==> src/rtl/uart_rx.sv <==
// UART receiver: 11-bit frames (start, 8 data LSB first, even parity, stop).
// The line is synchronized, sampled at mid-bit, and the outcome of each frame
// is reported as one-cycle pulses. An LED stretcher lights after good frames.
module uart_rx #(
    parameter int CLK_FREQ     = 100_000_000,
    parameter int BAUD_RATE    = 9600,
    parameter int CLKS_PER_BIT = CLK_FREQ / BAUD_RATE,
    parameter int LED_HOLD     = 5_000_000
) (
    input  logic       clk,
    input  logic       rst_n,
    input  logic       rx,
    output logic [7:0] rx_data,
    output logic       rx_valid,
    output logic       rx_busy,
    output logic       parity_err,
    output logic       frame_err,
    output logic       led
);

    localparam int CW = (CLKS_PER_BIT > 2) ? $clog2(CLKS_PER_BIT) : 1;
    localparam logic [CW-1:0] BIT_LAST  = CW'(CLKS_PER_BIT - 1);
    localparam logic [CW-1:0] HALF_LAST = CW'(CLKS_PER_BIT / 2 - 1);

    typedef enum logic [2:0] {
        IDLE,
        START,
        DATA,
        PARITY,
        STOP,
        WAIT_HIGH
    } state_t;

    state_t          state_q, state_d;
    logic            rx_meta_q, rx_s_q;
    logic [CW-1:0]   clk_count_q, clk_count_d;
    logic [2:0]      bit_index_q, bit_index_d;
    logic [7:0]      shift_q, shift_d;
    logic            par_q, par_d;
    logic [7:0]      rx_data_q, rx_data_d;
    logic            rx_valid_q, rx_valid_d;
    logic            parity_err_q, parity_err_d;
    logic            frame_err_q, frame_err_d;
    logic [23:0]     led_count_q;
    logic            par_mismatch;

    // Two-flop synchronizer; resets to the idle (high) line level.
    always_ff @(posedge clk or negedge rst_n) begin
        if (!rst_n) begin
            rx_meta_q <= 1'b1;
            rx_s_q    <= 1'b1;
        end else begin
            rx_meta_q <= rx;
            rx_s_q    <= rx_meta_q;
        end
    end

    // Received parity compared against even parity of the assembled byte.
    assign par_mismatch = par_q != (^shift_q);

    // Next-state and datapath decisions, all made on the synchronized line.
    always_comb begin
        state_d      = state_q;
        clk_count_d  = clk_count_q;
        bit_index_d  = bit_index_q;
        shift_d      = shift_q;
        par_d        = par_q;
        rx_data_d    = rx_data_q;
        rx_valid_d   = 1'b0;
        parity_err_d = 1'b0;
        frame_err_d  = 1'b0;
        case (state_q)
            IDLE: begin
                clk_count_d = '0;
                bit_index_d = '0;
                if (!rx_s_q) begin
                    state_d = START;
                end
            end
            START: begin
                // Re-check the line at mid start bit; a short low is a glitch.
                if (clk_count_q == HALF_LAST) begin
                    clk_count_d = '0;
                    state_d     = rx_s_q ? IDLE : DATA;
                end else begin
                    clk_count_d = clk_count_q + CW'(1);
                end
            end
            DATA: begin
                if (clk_count_q == BIT_LAST) begin
                    clk_count_d          = '0;
                    shift_d[bit_index_q] = rx_s_q;
                    bit_index_d          = bit_index_q + 3'd1;
                    if (bit_index_q == 3'd7) begin
                        state_d = PARITY;
                    end
                end else begin
                    clk_count_d = clk_count_q + CW'(1);
                end
            end
            PARITY: begin
                if (clk_count_q == BIT_LAST) begin
                    clk_count_d = '0;
                    par_d       = rx_s_q;
                    state_d     = STOP;
                end else begin
                    clk_count_d = clk_count_q + CW'(1);
                end
            end
            STOP: begin
                // Leaving at mid stop bit leaves half a bit to catch the next start.
                if (clk_count_q == BIT_LAST) begin
                    clk_count_d  = '0;
                    rx_data_d    = shift_q;
                    parity_err_d = par_mismatch;
                    if (rx_s_q) begin
                        rx_valid_d = !par_mismatch;
                        state_d    = IDLE;
                    end else begin
                        frame_err_d = 1'b1;
                        state_d     = WAIT_HIGH;
                    end
                end else begin
                    clk_count_d = clk_count_q + CW'(1);
                end
            end
            WAIT_HIGH: begin
                // A break holds the line low; only a return high re-arms.
                clk_count_d = '0;
                if (rx_s_q) begin
                    state_d = IDLE;
                end
            end
            default: begin
                state_d = IDLE;
            end
        endcase
    end

    // State, counters, data and registered status pulses.
    always_ff @(posedge clk or negedge rst_n) begin
        if (!rst_n) begin
            state_q      <= IDLE;
            clk_count_q  <= '0;
            bit_index_q  <= '0;
            shift_q      <= '0;
            par_q        <= 1'b0;
            rx_data_q    <= '0;
            rx_valid_q   <= 1'b0;
            parity_err_q <= 1'b0;
            frame_err_q  <= 1'b0;
        end else begin
            state_q      <= state_d;
            clk_count_q  <= clk_count_d;
            bit_index_q  <= bit_index_d;
            shift_q      <= shift_d;
            par_q        <= par_d;
            rx_data_q    <= rx_data_d;
            rx_valid_q   <= rx_valid_d;
            parity_err_q <= parity_err_d;
            frame_err_q  <= frame_err_d;
        end
    end

    // LED stretcher: (re)load on every good frame, count down to zero.
    always_ff @(posedge clk or negedge rst_n) begin
        if (!rst_n) begin
            led_count_q <= '0;
        end else if (rx_valid_q) begin
            led_count_q <= 24'(LED_HOLD);
        end else if (led_count_q != 24'd0) begin
            led_count_q <= led_count_q - 24'd1;
        end
    end

    assign rx_data    = rx_data_q;
    assign rx_valid   = rx_valid_q;
    assign rx_busy    = (state_q != IDLE);
    assign parity_err = parity_err_q;
    assign frame_err  = frame_err_q;
    assign led        = (led_count_q != 24'd0);

endmodule

==> config.mk <==
export PLATFORM = asap7
export DESIGN_NAME = uart_rx
export DESIGN_NICKNAME = d
export VERILOG_FILES = /design/src/rtl/uart_rx.sv
export SDC_FILE = /design/constraint.sdc
export NUM_CORES = 1
export LEC_CHECK = 0
export ABC_AREA = 1
export ABC_CLOCK_PERIOD_IN_PS = 395
export BUFFER_PORTS_ARGS = -buffer_cell BUFx2_ASAP7_75t_R
export CORE_UTILIZATION = 45
export CORNER = BC
export DETAILED_ROUTE_END_ITERATION = 10
export HOLD_SLACK_MARGIN = 6.0
export PLACE_DENSITY_LB_ADDON = 0.25
export SETUP_SLACK_MARGIN = 30.0
export SLEW_MARGIN = 40
export SYNTH_ARGS = -nofsm -noshare
export SYNTH_HDL_FRONTEND = slang
export SYNTH_SLANG_ARGS = --single-unit
export TNS_END_PERCENT = 1
==> constraint.sdc <==
# times in ps, capacitances in fF
create_clock -name clk -period 395 [get_ports clk]
set_clock_uncertainty 15 [all_clocks]
set_input_delay 59.25 -clock clk [delete_from_list [all_inputs] [get_ports clk]]
set_output_delay 59.25 -clock clk [all_outputs]
set_load 5 [all_outputs]
# [Yosys cells after proc, flatten, opt, wreduce, memory -nomap -nowiden]
# Index checks and enable logic that the tools add are counted.
# Widths: inputs -> output; s select.
[totals] elab_cells=77 ff_bits=66 out_inout_bits=13 inputBits=3
[op_classes] order_cmp=2 n_reduce_logical=16 eq_ne=16 addsub=3 n_mux=28
[op_table] op="$mux 24" n=2
[op_table] op="$pmux 14 s3" n=1
[op_table] op="$mux 14" n=2
[op_table] op="$mux 3" n=9
[op_table] op="$reduce_bool 24->1" n=1
[op_table] op="$sub 24x1->24 const B" n=1
[op_table] op="$pmux 3 s6" n=1
[op_table] op="$add 14x1->14 const B" n=1
[op_table] op="$eq 14x13->1 const B" n=1
[op_table] op="$eq 14x14->1 const B" n=1
[op_table] op="$ne 2x2->1 const B" n=7
[op_table] op="$eq 3x3->1 const B" n=3
[op_table] op="$mux 1" n=9
[op_table] op="$bwmux 8" n=1
[op_table] op="$reduce_and 2->1" n=4
[op_table] op="$reduce_xor 8->1" n=1
[op_table] op="$reduce_and 7->1" n=1
[op_table] op="$eq 3x2->1 const B" n=2
[op_table] op="$pmux 3 s2" n=1
[op_table] op="$reduce_bool 3->1" n=2
[op_table] op="$lt 3x4->1 const B" n=1
[op_table] op="$reduce_bool 2->1" n=2
[op_table] op="$add 3x1->3 const B" n=1
[op_table] op="$demux 1 s3" n=1
[op_table] op="other kinds (9)" n=9

# [Longest topological paths before layout]
# Gate-level depths: netlist of run 1.
[logic_depth] word_depth=6 ltp_mapped=9 depth_no_buf=8

# [Worst setup path after synthesis of run 1]
# OpenSTA, ideal clock, no wires.
[synth_path] kind="register -> output" from="register led_count_q[14]" to="output led" path_stages_with_launch=6 n_path_buf=0 arrival_ps=160.0 required_time_ps=320.8 path_slack_ps=160.7 path_cell_list="DFFASRHQNx1 -> NAND2x1 -> NOR2x1 -> AND3x1 -> NAND3x1 -> OR2x2"
[synth_between] elab_chain_len=1
[synth_lines] element="start, declared" line="44" text="logic [23:0] led_count_q;"
[synth_lines] element="start signal, assigned" line="170" text="led_count_q <= 24'(LED_HOLD);"
[synth_lines] element="start signal, assigned" line="172" text="led_count_q <= led_count_q - 24'd1;"
[synth_lines] element="$reduce_bool 24->1" line="181" text="assign led = (led_count_q != 24'd0);"
[synth_lines] element="end, declared" line="18" text="output logic led"
# No other way between the ends.

# [Worst setup path after layout of run 1]
# Same ends and word-level chain as after synthesis.

==> results of run 1 <==
[synthesized netlist by cell type (8+ instances only)]
master        n  area, um2
OAI21x1      27       3.15
INVx1        64       2.80
NAND2x1      58       5.07
AND3x1       22       1.92
AND2x2       18       1.57
NOR3x1        8       1.28
AOI21x1      10       1.17
NOR2x1       61       5.34
AO21x1       28       2.45
BUFx2        10      0.729
NAND3x1      21       3.37
XOR2x2       17       2.73
DFFASRHQNx1  66       25.0
[kinds of logic after synthesis]
kind of cell | count (synthesis) | synth area share, %
other | 1 | 0.0710
buffers and inverters | 77 | 6.15
DFF | 66 | 40.6
AOI/OAI and AO/OA | 75 | 13.2
and+or+nand+nor | 206 | 34.0
xor gates and xnor gates | 23 | 5.99
[final timing paths]
path                                              from                     endpoint  cells after the start
max                        led_count_q[14]$_DFFE_PN0P_                          led                      6
min                                                 rx          rx_meta_q$_DFF_PN1_                      3
max reg2reg                     state_q[2]$_DFFE_PN0P_  clk_count_q[13]$_DFFE_PN0P_                      6
min reg2reg                        rx_meta_q$_DFF_PN1_             rx_s_q$_DFF_PN1_                      1
max in group asynchronous                        rst_n       state_q[2]$_DFFE_PN0P_                      2
min in group asynchronous                        rst_n  led_count_q[20]$_DFFE_PN0P_                      1
[where the power goes]
group	switching (mW)	total (mW)	internal, mW
Combinational	0.0123	0.0138	0.00155
Clock	0.101	0.197	0.0959
Sequential	0.00106	0.142	0.141
[metrics by stage]
step	setup WS [ps]	instance area, um2	utilization, %	hold WS, ps	cells
final	91.4	69.3	51.2	18.5	623
after global routing	78.9	69.3	51.2	15.7	623
after CTS	88.9	69.3	51.2	17.0	623
after detailed placement	128	67.3	49.7	18.2	605
after floorplan	161	64.4	-	15.8	513
after global placement	134	67.3	49.7	18.0	605
[layer usage]
layer / global-route usage [%] / up-vias
M7: 0 / -
M6: 0 / 0
M5: 2.52 / 0
M4: 1.58 / 24
M3: 13.8 / 119
M2: 15.4 / 2146
M1: - / 1522
[repair_timing]
action / 4_1_cts / 5_1_grt
hold endpoints to repair: 1 / 0
gates resized for setup: 0 / 0
hold buffers: 2 / 0
[critical path, delay by kind of cell, from the launching register on]
kind,cells,cell delay (ps)
buf+inv,1,19
flops,1,51
simple gates,5,111
[sequential cells by signal, indices dropped and copies added, names as in the netlist]
name / cells
parity_err: 1
shift_q: 8
bit_index_q: 3
led_count_q: 24
frame_err: 1
par_q: 1
rx_valid: 1
state_q: 3
rx_data: 8
rx_s_q: 1
rx_meta_q: 1
clk_count_q: 14
[area by class of cell]
cell class,count,area (um2),area share (%)
Clock buffer,11,1.39,2.00
Clock inverter,5,0.423,0.610
Inverter,66,2.92,4.21
Multi-Input combinational cell,304,32.7,47.3
Sequential cell,66,25.0,36.1
Tap cell,86,2.51,3.62
Tie cell,66,2.89,4.17
Timing Repair Buffer,19,1.41,2.04
==> PnR_summary.wiki, run 1 <==
{| class="wikitable"
! Metric !! Value
|-
| Vias after detailed routing || 3811
|-
| Sequential share of the synthesized area || 40.6%
|-
| Number of library cell types mapped by synthesis || 30
|-
| Internal reg-to-reg setup slack || 123 ps
|-
| Final slew viol count || 0
|-
| Most frequent cells in the layout || DFFASRHQNx1, TIEHIx1, INVx1, NOR2x1, NAND2x1
|-
| Number of rows in the core area || 43
|-
| Maximum number of pins on one net before global-route repair || 46
|-
| Vias per cell || 6.12
|-
| Die area || 188 um2
|-
| Final ANT Viol Nets || 0
|-
| Delay of the slowest cell on the worst path || 51 ps
|-
| Fraction of final layout cells sized beyond drive strength 1 || 17.3%
|-
| Share of the cycle needed by the critical path after routing || 76.9%
|-
| Clock transition at the registers of the reported paths || 17 ps
|-
| Power Density || 5080 mW/mm2
|-
| Routed M4 length || 48 um
|-
| Slowest library cell on the worst path || DFFASRHQNx1
|-
| CTS sink count || 66
|-
| Average cell area after synthesis || 0.138 um2
|-
| Chip Height || 13.7 um
|-
| CP arrival || 229 ps
|-
| Nature of the critical path startpoint || flip-flop
|-
| Leading register cell type out of synthesis || DFFASRHQNx1
|-
| M3 wirelength from detailed routing || 504 um
|-
| Routed wire length per instance || 1.57 um
|-
| Static leakage || 34.7 nW
|-
| Leftover overflow at the end of global routing || 0
|-
| Tot GR Track Use || 6.82%
|-
| Max-cap viol count || 0
|-
| Number of detailed-routing iterations run before antenna repair || 3
|-
| Vias in the first global route || 3657
|-
| Relative area change from synthesis to final layout || 12.5%
|-
| Slew HR || 52.6%
|-
| Netlist Area Pre-Place || 61.6 um2
|-
| Highest fanout seen on the critical path || 6
|-
| Number of diodes || 0
|-
| Highest Clock Rate || 3.29 GHz
|-
| #FFs+latches synth || 66
|-
| Fill cell instance count of the final layout || 751
|-
| CTS Buffer Depth || 2
|-
| Post-Synthesis Cells || 448
|-
| Setup violation total in the final timing report || 0
|-
| Max layer used || M5
|-
| Number of hold-slack violations in the final timing report || 0
|-
| Sequence of cells on the critical path || NAND2x1 > NOR2x1 > AND3x1 > NAND3x1 > OR2x2 > BUFx2
|-
| Number of nets in the final layout || 535
|-
| Width of the chip || 13.7 um
|-
| Largest voltage drop on the vdd net || 1.83 mV
|-
| Clock root buffer || BUFx4
|-
| Final critical-path required period || 304 ps
|-
| Required time worst endpoint || 321 ps
|-
| Global-route wire length before repair || 1670 um
|-
| Kind of critical path || reg -> out
|-
| Setup TNS Final || 0 ps
|-
| Port-buffer cells || 15
|-
| Outcome || complete, no violations
|-
| Count of routing violations after the opening detailed-route iteration || 89
|-
| Core ar. || 135 um2
|-
| Post-layout power || 0.352 mW
|-
| Detailed placement HPWL || 740 um
|-
| RSZ-0062 raised after global routing || no
|-
| Maximum level of the CTS H-tree || 3
|-
| Skew-Pair Late Insertion Delay || 47 ps
|-
| Total Routed Length || 980 um
|-
| Least-Margin Pin Slew || 152 ps
|-
| Worst min-delay path category || in -> reg
|-
| Synth warnings || 1
|-
| M2 Routed Length || 403 um
|-
| Final estimated routing congestion in global placement || 0.548
|-
| Proportion of synthesized flip-flops having asynchronous set or reset || 100%
|-
| Number of I/O pins || 16
|-
| CTS tree || built
|-
| Capturing element type of the critical path || primary output
|-
| Inserted Clock Buffers || 9
|-
| # Post-CTS Setup Buffers || 0
|-
| Initial core utilization || 45.5%
|-
| Number of remaining DRC errors || 0
|}
(Power assumes the default switching activity.)
==> inputs of run 2 (changes only) <==
--- a/config.mk
+++ b/config.mk
@@ -6,7 +6,7 @@
 export NUM_CORES = 1
 export LEC_CHECK = 0
 export ABC_AREA = 1
-export ABC_CLOCK_PERIOD_IN_PS = 395
+export ABC_CLOCK_PERIOD_IN_PS = 277
 export BUFFER_PORTS_ARGS = -buffer_cell BUFx2_ASAP7_75t_R
 export CORE_UTILIZATION = 45
 export CORNER = BC
==> constraint.sdc (replaced) <==
# times in ps, capacitances in fF
create_clock -name clk -period 277 [get_ports clk]
set_clock_uncertainty 15 [all_clocks]
set_input_delay 41.55 -clock clk [delete_from_list [all_inputs] [get_ports clk]]
set_output_delay 41.55 -clock clk [all_outputs]
set_load 5 [all_outputs]
==> run 2 against run 1 <==
Net effect:
- via count is 6.6% higher
- hold slack got worse by 5.1 ps
- power rose by 43%
- critical path depth did not move
- critical path type unchanged
- critical endpoint unchanged
- largest cell class unchanged
- largest power group unchanged
- highest routed layer unchanged
==> PnR_summary.wiki, run 2 (synthesis gave the netlist of run 1 again) <==
{| class="wikitable"
! Metric !! Value
|-
| Number of detailed-routing iterations run before antenna repair || 2 (-1)
|-
| Largest voltage drop on the vdd net || 2.86 mV (+56%)
|-
| Capturing element type of the critical path || primary output
|-
| Register containing the most flip-flops in the final layout || led_count_q
|-
| Switching power of the nets || 0.147 mW (+29%)
|-
| Clock power frac || 55.4% (-0.4 points)
|-
| Die area || 188 um2 (unchanged)
|-
| Number of rows in the core area || 43 (unchanged)
|-
| CTS Buffer Depth || 2 (unchanged)
|-
| Core ar. || 135 um2 (unchanged)
|-
| Final slew viol count || 0 (unchanged)
|-
| Most frequent cells in the layout || DFFASRHQNx1, TIEHIx1, INVx1, NOR2x1, NAND2x1
|-
| Placed instance count || 611 (+0.99%)
|-
| Number of remaining DRC errors || 0 (unchanged)
|-
| Skew-Pair Late Insertion Delay || 47 ps (about the same)
|-
| Share of the cycle needed by the critical path after routing || 89.7%
|-
| Sequence of cells on the critical path || NAND2x2 > NOR2x2 > AND4x2 > NAND3x2 > OR2x2 > BUFx6f
|-
| Final cell count without fillers || 657 (+5.5%)
|-
| CP arrival || 192 ps (-37 ps)
|-
| Final estimated routing congestion in global placement || 0.525 (-4.3%)
|-
| Flip-flop count of the largest register after layout || 24 (unchanged)
|-
| Maximum level of the CTS H-tree || 3 (unchanged)
|-
| Slowest library cell on the worst path || DFFASRHQNx1
|-
| Number of diodes || 0 (unchanged)
|-
| Count of routing violations after the opening detailed-route iteration || 55 (-38%)
|-
| Kind of critical path || reg -> out
|-
| Total Routed Length || 1060 um (+8.6%)
|-
| Max-cap viol count || 0 (unchanged)
|-
| Clock transition at the registers of the reported paths || 16 ps (about the same)
|-
| Vias in the first global route || 3768 (+3.0%)
|-
| Setup TNS Final || 0 ps (unchanged)
|-
| Vias per cell || 6.18 (+1.1%)
|-
| Post-route cell area || 72.8 um2 (+5.0%)
|-
| Placed Area || 67.9 um2 (+0.78%)
|-
| Highest Clock Rate || 4.02 GHz
|-
| Slew HR || 68.4% (+16 points)
|-
| Fraction of final layout cells sized beyond drive strength 1 || 23.1% (+5.8 points)
|-
| Delay of the slowest cell on the worst path || 50 ps (about the same)
|-
| Final critical-path required period || 248 ps
|-
| CTS sink count || 66 (unchanged)
|-
| Maximum number of pins on one net before global-route repair || 35 (-24%)
|-
| Tot GR Track Use || 7.16% (+0.34 points)
|-
| Chip Height || 13.7 um (unchanged)
|-
| Global-route wire length before repair || 1750 um (+4.3%)
|-
| Registers with the most flip-flops || led_count_q x24, clk_count_q x14
|-
| Switching share of power || 29.1% (-3.3 points)
|-
| Least-Margin Pin Slew || 101 ps (-50.6 ps)
|-
| Required time worst endpoint || 220 ps (-100 ps)
|-
| Comb pwr share || 4.7% (+0.8 points)
|-
| RSZ-0062 raised after global routing || yes
|-
| Fill cell instance count of the final layout || 746 (-0.67%)
|-
| Power Density || 6930 mW/mm2 (+36%)
|-
| Static leakage || 39.8 nW (+15%)
|-
| Inserted Clock Buffers || 9 (unchanged)
|-
| Width of the chip || 13.7 um (unchanged)
|-
| Relative area change from synthesis to final layout || 18.1%
|-
| Final ANT Viol Nets || 0 (unchanged)
|-
| Flop pwr share || 39.9% (-0.4 points)
|-
| Detailed placement HPWL || 768 um (+3.7%)
|-
| Number of I/O pins || 16 (unchanged)
|-
| Number of nets in the final layout || 570 (+6.5%)
|-
| Worst min-delay path category || in -> reg
|-
| Number of hold-slack violations in the final timing report || 0 (unchanged)
|-
| Leftover overflow at the end of global routing || 0 (unchanged)
|-
| Internal Power || 0.358 mW (+50%)
|-
| Highest fanout seen on the critical path || 2 (-4)
|-
| Total buffers and inverters traversed by the critical path || 1 (unchanged)
|-
| Outcome || complete, no violations
|-
| Setup violation total in the final timing report || 0 (unchanged)
|-
| Port-buffer cells || 15 (unchanged)
|-
| Vias after detailed routing || 4063 (+6.6%)
|-
| Nature of the critical path startpoint || flip-flop
|-
| Clock root buffer || BUFx4
|-
| Routed wire length per instance || 1.62 um (+3.0%)
|-
| CTS tree || built
|-
| Critical path's top delay family || simple AND/OR/NAND/NOR gates
|-
| Initial core utilization || 45.5% (unchanged)
|}
-- run 2: timing repair --
item	CTS	global route
setup endpoints to repair	1	22
pin swaps	10	5
hold buffers	7	0
setup buffers	22	2
endpoints found under the hold margin	17	0
resized for setup	8	1
-- run 2: power groups by stage --
| stage | sequential, mW | combinational, mW | clock, mW |
|---|---|---|---|
| after floorplan | 0.207 | 0.0117 | 0 |
| after global placement | 0.207 | 0.0211 | 0 |
| after detailed placement | 0.207 | 0.0213 | 0 |
| after CTS | 0.201 | 0.0235 | 0.283 |
| after global routing | 0.201 | 0.0255 | 0.294 |
| final | 0.201 | 0.0236 | 0.280 |
-- run 2: layer usage --
layer,vias up,track usage (%),routed length [um]
M4,20,1.58,64
M5,0,2.37,21
M6,0,0,0
M7,-,0,0
M1,1590,-,-
M2,2310,16.6,435
M3,143,14.4,542
-- run 2: cell type report --
type	count	area [um2]	area share, %
clock buffer	14	1.71	2.34
clock inverter	1	0.0729	0.100
inverter	66	2.93	4.03
multi-input combinational	304	33.1	45.5
sequential	66	25.0	34.4
tap	86	2.51	3.45
tie	66	2.89	3.97
timing repair buffer	54	4.53	6.23
-- run 2: path summary, 6_finish.rpt --
| check | slack (ps) | depth (start not counted) | end | startpoint |
|---|---|---|---|---|
| worst max-delay path | 29 | 6 | led | led_count_q[0]$_DFFE_PN0P_ |
| worst min-delay path | 13 | 4 | rx_meta_q$_DFF_PN1_ | rx |
| worst max register to register | 32 | 9 | led_count_q[15]$_DFFE_PN0P_ | led_count_q[1]$_DFFE_PN0P_ |
| worst min register to register | 21 | 1 | rx_s_q$_DFF_PN1_ | rx_meta_q$_DFF_PN1_ |
| max in group asynchronous | 181 | 5 | led_count_q[18]$_DFFE_PN0P_ | rst_n |
| min in group asynchronous | 13 | 4 | rx_meta_q$_DFF_PN1_ | rst_n |
-- run 2: worst reg2reg max path, stage delays in order, from the launching register on --
cell and delay, ps:
DFFASRHQNx1 50, NAND2x2 17, NOR2x2 9, BUFx3 20, NAND2x2 19, NOR2x2 22, NAND3x2 29, NOR2x2 16
BUFx6f 20, NOR3x1 13
-- run 2: per-stage QoR --
step | setup slack (ps) | util, % | power [mW] | hold WS, ps
2_1_floorplan | 48.8 | - | 0.219 | 0.758
3_3_place_gp | 35.9 | 50.1 | 0.228 | 20.2
3_5_place_dp | 33.6 | 50.1 | 0.228 | 21.9
4_1_cts | 27.7 | 53.5 | 0.508 | 11.9
5_1_grt | 20.5 | 53.7 | 0.521 | 11.0
6_report | 28.5 | 53.7 | 0.505 | 13.4
==> inputs of run 3 (changes only) <==
--- a/config.mk
+++ b/config.mk
@@ -13,7 +13,7 @@
 export DETAILED_ROUTE_END_ITERATION = 10
 export HOLD_SLACK_MARGIN = 6.0
 export PLACE_DENSITY_LB_ADDON = 0.25
-export SETUP_SLACK_MARGIN = 30.0
+export SETUP_SLACK_MARGIN = 15.0
 export SLEW_MARGIN = 40
 export SYNTH_ARGS = -nofsm -noshare
 export SYNTH_HDL_FRONTEND = slang
==> run 3 against run 2 <==
Net effect:
- core utilization down 0.66 points
- fmax down 2.9%
- highest routed layer unchanged
- sequential power barely moved
- largest cell class unchanged
==> PnR_summary.wiki, run 3 (synthesis gave the netlist of run 1 again) <==
{| class="wikitable"
! Metric !! Value
|-
| Outcome || complete, no violations
|-
| Flip-flop count of the largest register after layout || 24 (unchanged)
|-
| Least-Margin Pin Slew || 99.6 ps (-1.52 ps)
|-
| Final critical-path required period || 256 ps (+7.43 ps)
|-
| Maximum number of pins on one net before global-route repair || 35 (unchanged)
|-
| Initial core utilization || 45.5% (unchanged)
|-
| Vias after detailed routing || 4022 (-1.0%)
|-
| Clock transition at the registers of the reported paths || 16 ps (about the same)
|-
| Static leakage || 38.5 nW (-3.4%)
|-
| Registers with the most flip-flops || led_count_q x24, clk_count_q x14
|-
| Maximum level of the CTS H-tree || 3 (unchanged)
|-
| Register containing the most flip-flops in the final layout || led_count_q
|-
| Die area || 188 um2 (unchanged)
|-
| Fraction of final layout cells sized beyond drive strength 1 || 22.1% (-0.99 points)
|-
| Number of nets in the final layout || 564 (-1.1%)
|-
| Setup violation total in the final timing report || 0 (unchanged)
|-
| Number of detailed-routing iterations run before antenna repair || 3 (+1)
|-
| Width of the chip || 13.7 um (unchanged)
|-
| Most frequent cells in the layout || DFFASRHQNx1, TIEHIx1, INVx1, NOR2x1, NAND2x1
|-
| Highest fanout seen on the critical path || 4 (+2)
|-
| Slew HR || 68.9% (+0.47 points)
|-
| Detailed placement HPWL || 768 um (unchanged)
|-
| Port-buffer cells || 15 (unchanged)
|-
| Vias in the first global route || 3724 (-1.2%)
|-
| Skew-Pair Late Insertion Delay || 46 ps (about the same)
|-
| Clock root buffer || BUFx4
|-
| Final ANT Viol Nets || 0 (unchanged)
|-
| Number of remaining DRC errors || 0 (unchanged)
|-
| Chip Height || 13.7 um (unchanged)
|-
| Placed instance count || 611 (unchanged)
|-
| CTS Buffer Depth || 2 (unchanged)
|-
| Required time worst endpoint || 220 ps (about the same)
|-
| Setup TNS Final || 0 ps (unchanged)
|-
| Highest Clock Rate || 3.91 GHz (-2.9%)
|-
| Tot GR Track Use || 7.04% (-0.11 points)
|-
| Power Density || 7010 mW/mm2 (+1.1%)
|-
| Largest voltage drop on the vdd net || 2.86 mV (about the same)
|-
| CTS tree || built
|-
| Number of I/O pins || 16 (unchanged)
|-
| Number of rows in the core area || 43 (unchanged)
|-
| Max-cap viol count || 0 (unchanged)
|-
| CTS sink count || 66 (unchanged)
|-
| Global-route wire length before repair || 1720 um (-1.6%)
|-
| Final cell count without fillers || 651 (-0.91%)
|-
| Vias per cell || 6.18 (about the same)
|-
| Final slew viol count || 0 (unchanged)
|-
| RSZ-0062 raised after global routing || no
|-
| Routed wire length per instance || 1.61 um (-0.41%)
|-
| Core Util, Final || 53.1% (-0.66 points)
|-
| Final estimated routing congestion in global placement || 0.525 (unchanged)
|-
| Total Routed Length || 1050 um (-1.3%)
|-
| Inserted Clock Buffers || 9 (unchanged)
|-
| CP arrival || 199 ps (+7 ps)
|-
| Leftover overflow at the end of global routing || 0 (unchanged)
|-
| Share of the cycle needed by the critical path after routing || 92.4% (+2.7 points)
|-
| Kind of critical path || reg -> out
|-
| Nature of the critical path startpoint || flip-flop
|-
| Core ar. || 135 um2 (unchanged)
|-
| Capturing element type of the critical path || primary output
|-
| Relative area change from synthesis to final layout || 16.7%
|-
| Number of hold-slack violations in the final timing report || 0 (unchanged)
|-
| Count of routing violations after the opening detailed-route iteration || 44 (-20%)
|-
| Number of diodes || 0 (unchanged)
|-
| Worst min-delay path category || in -> reg
|}
[run 3: cell count changes in the layout (fill, tap and decap cells not counted), sizes merged]
| cell | change |
|---|---|
| BUF | -6 |
[run 3: critical path, stage by stage (launching register included)]
cell and delay [ps]:
DFFASRHQNx1 49, AND2x2 23, AND3x2 30, NAND3x1 11, OR2x2 19, BUFx2 19
[run 3: metal layers]
layer | track usage (%) | routed length (um) | vias up
M7 | 0 | 0 | -
M6 | 0 | 0 | 0
M5 | 2.32 | 20 | 0
M4 | 1.58 | 62 | 20
M3 | 14.3 | 535 | 139
M2 | 16.2 | 431 | 2284
M1 | - | - | 1579
[run 3: area by class of cell]
cell class	count	area (um2)
Clock buffer	14	1.71
Tap cell	86	2.51
Multi-Input combinational cell	304	32.9
Timing Repair Buffer	48	3.88
Fill cell	752	63.5
Tie cell	66	2.89
Inverter	66	2.93
Clock inverter	1	0.0729
Sequential cell	66	25.0
[run 3: where the power goes]
group          internal, mW  switching, mW  total, mW
logic               0.00404         0.0195     0.0236
clock network         0.153          0.126      0.279
registers             0.201       0.000313      0.201
[run 3: path summary, 6_finish.rpt]
kind / start / endpoint / slack [ps] / depth (start not counted)
min: rx / rx_meta_q$_DFF_PN1_ / 13 / 4
min in group asynchronous: rst_n / rx_s_q$_DFF_PN1_ / 14 / 4
max reg2reg: led_count_q[2]$_DFFE_PN0P_ / led_count_q[20]$_DFFE_PN0P_ / 27 / 8
max: led_count_q[18]$_DFFE_PN0P_ / led / 21 / 5
min reg2reg: rx_meta_q$_DFF_PN1_ / rx_s_q$_DFF_PN1_ / 21 / 1
max in group asynchronous: rst_n / led_count_q[13]$_DFFE_PN0P_ / 180 / 5
[run 3: stage by stage]
stage	instance area [um2]	hold slack (ps)	setup slack [ps]	power, mW
after global routing	71.9	11.0	14.1	0.521
after detailed placement	67.9	21.9	33.6	0.228
final	71.9	13.4	21.1	0.504
after floorplan	64.4	0.758	48.8	0.219
after global placement	67.9	20.2	35.9	0.228
after CTS	71.2	11.9	15.9	0.508
[run 3: timing repair]
action                                 CTS  global route
gates cloned                             0             0
endpoints found under the hold margin   17             0
setup buffers                           11             7
resized for setup                        2             2
pin swaps                                4             4
hold buffers                             7             0
setup endpoints to repair                1             1
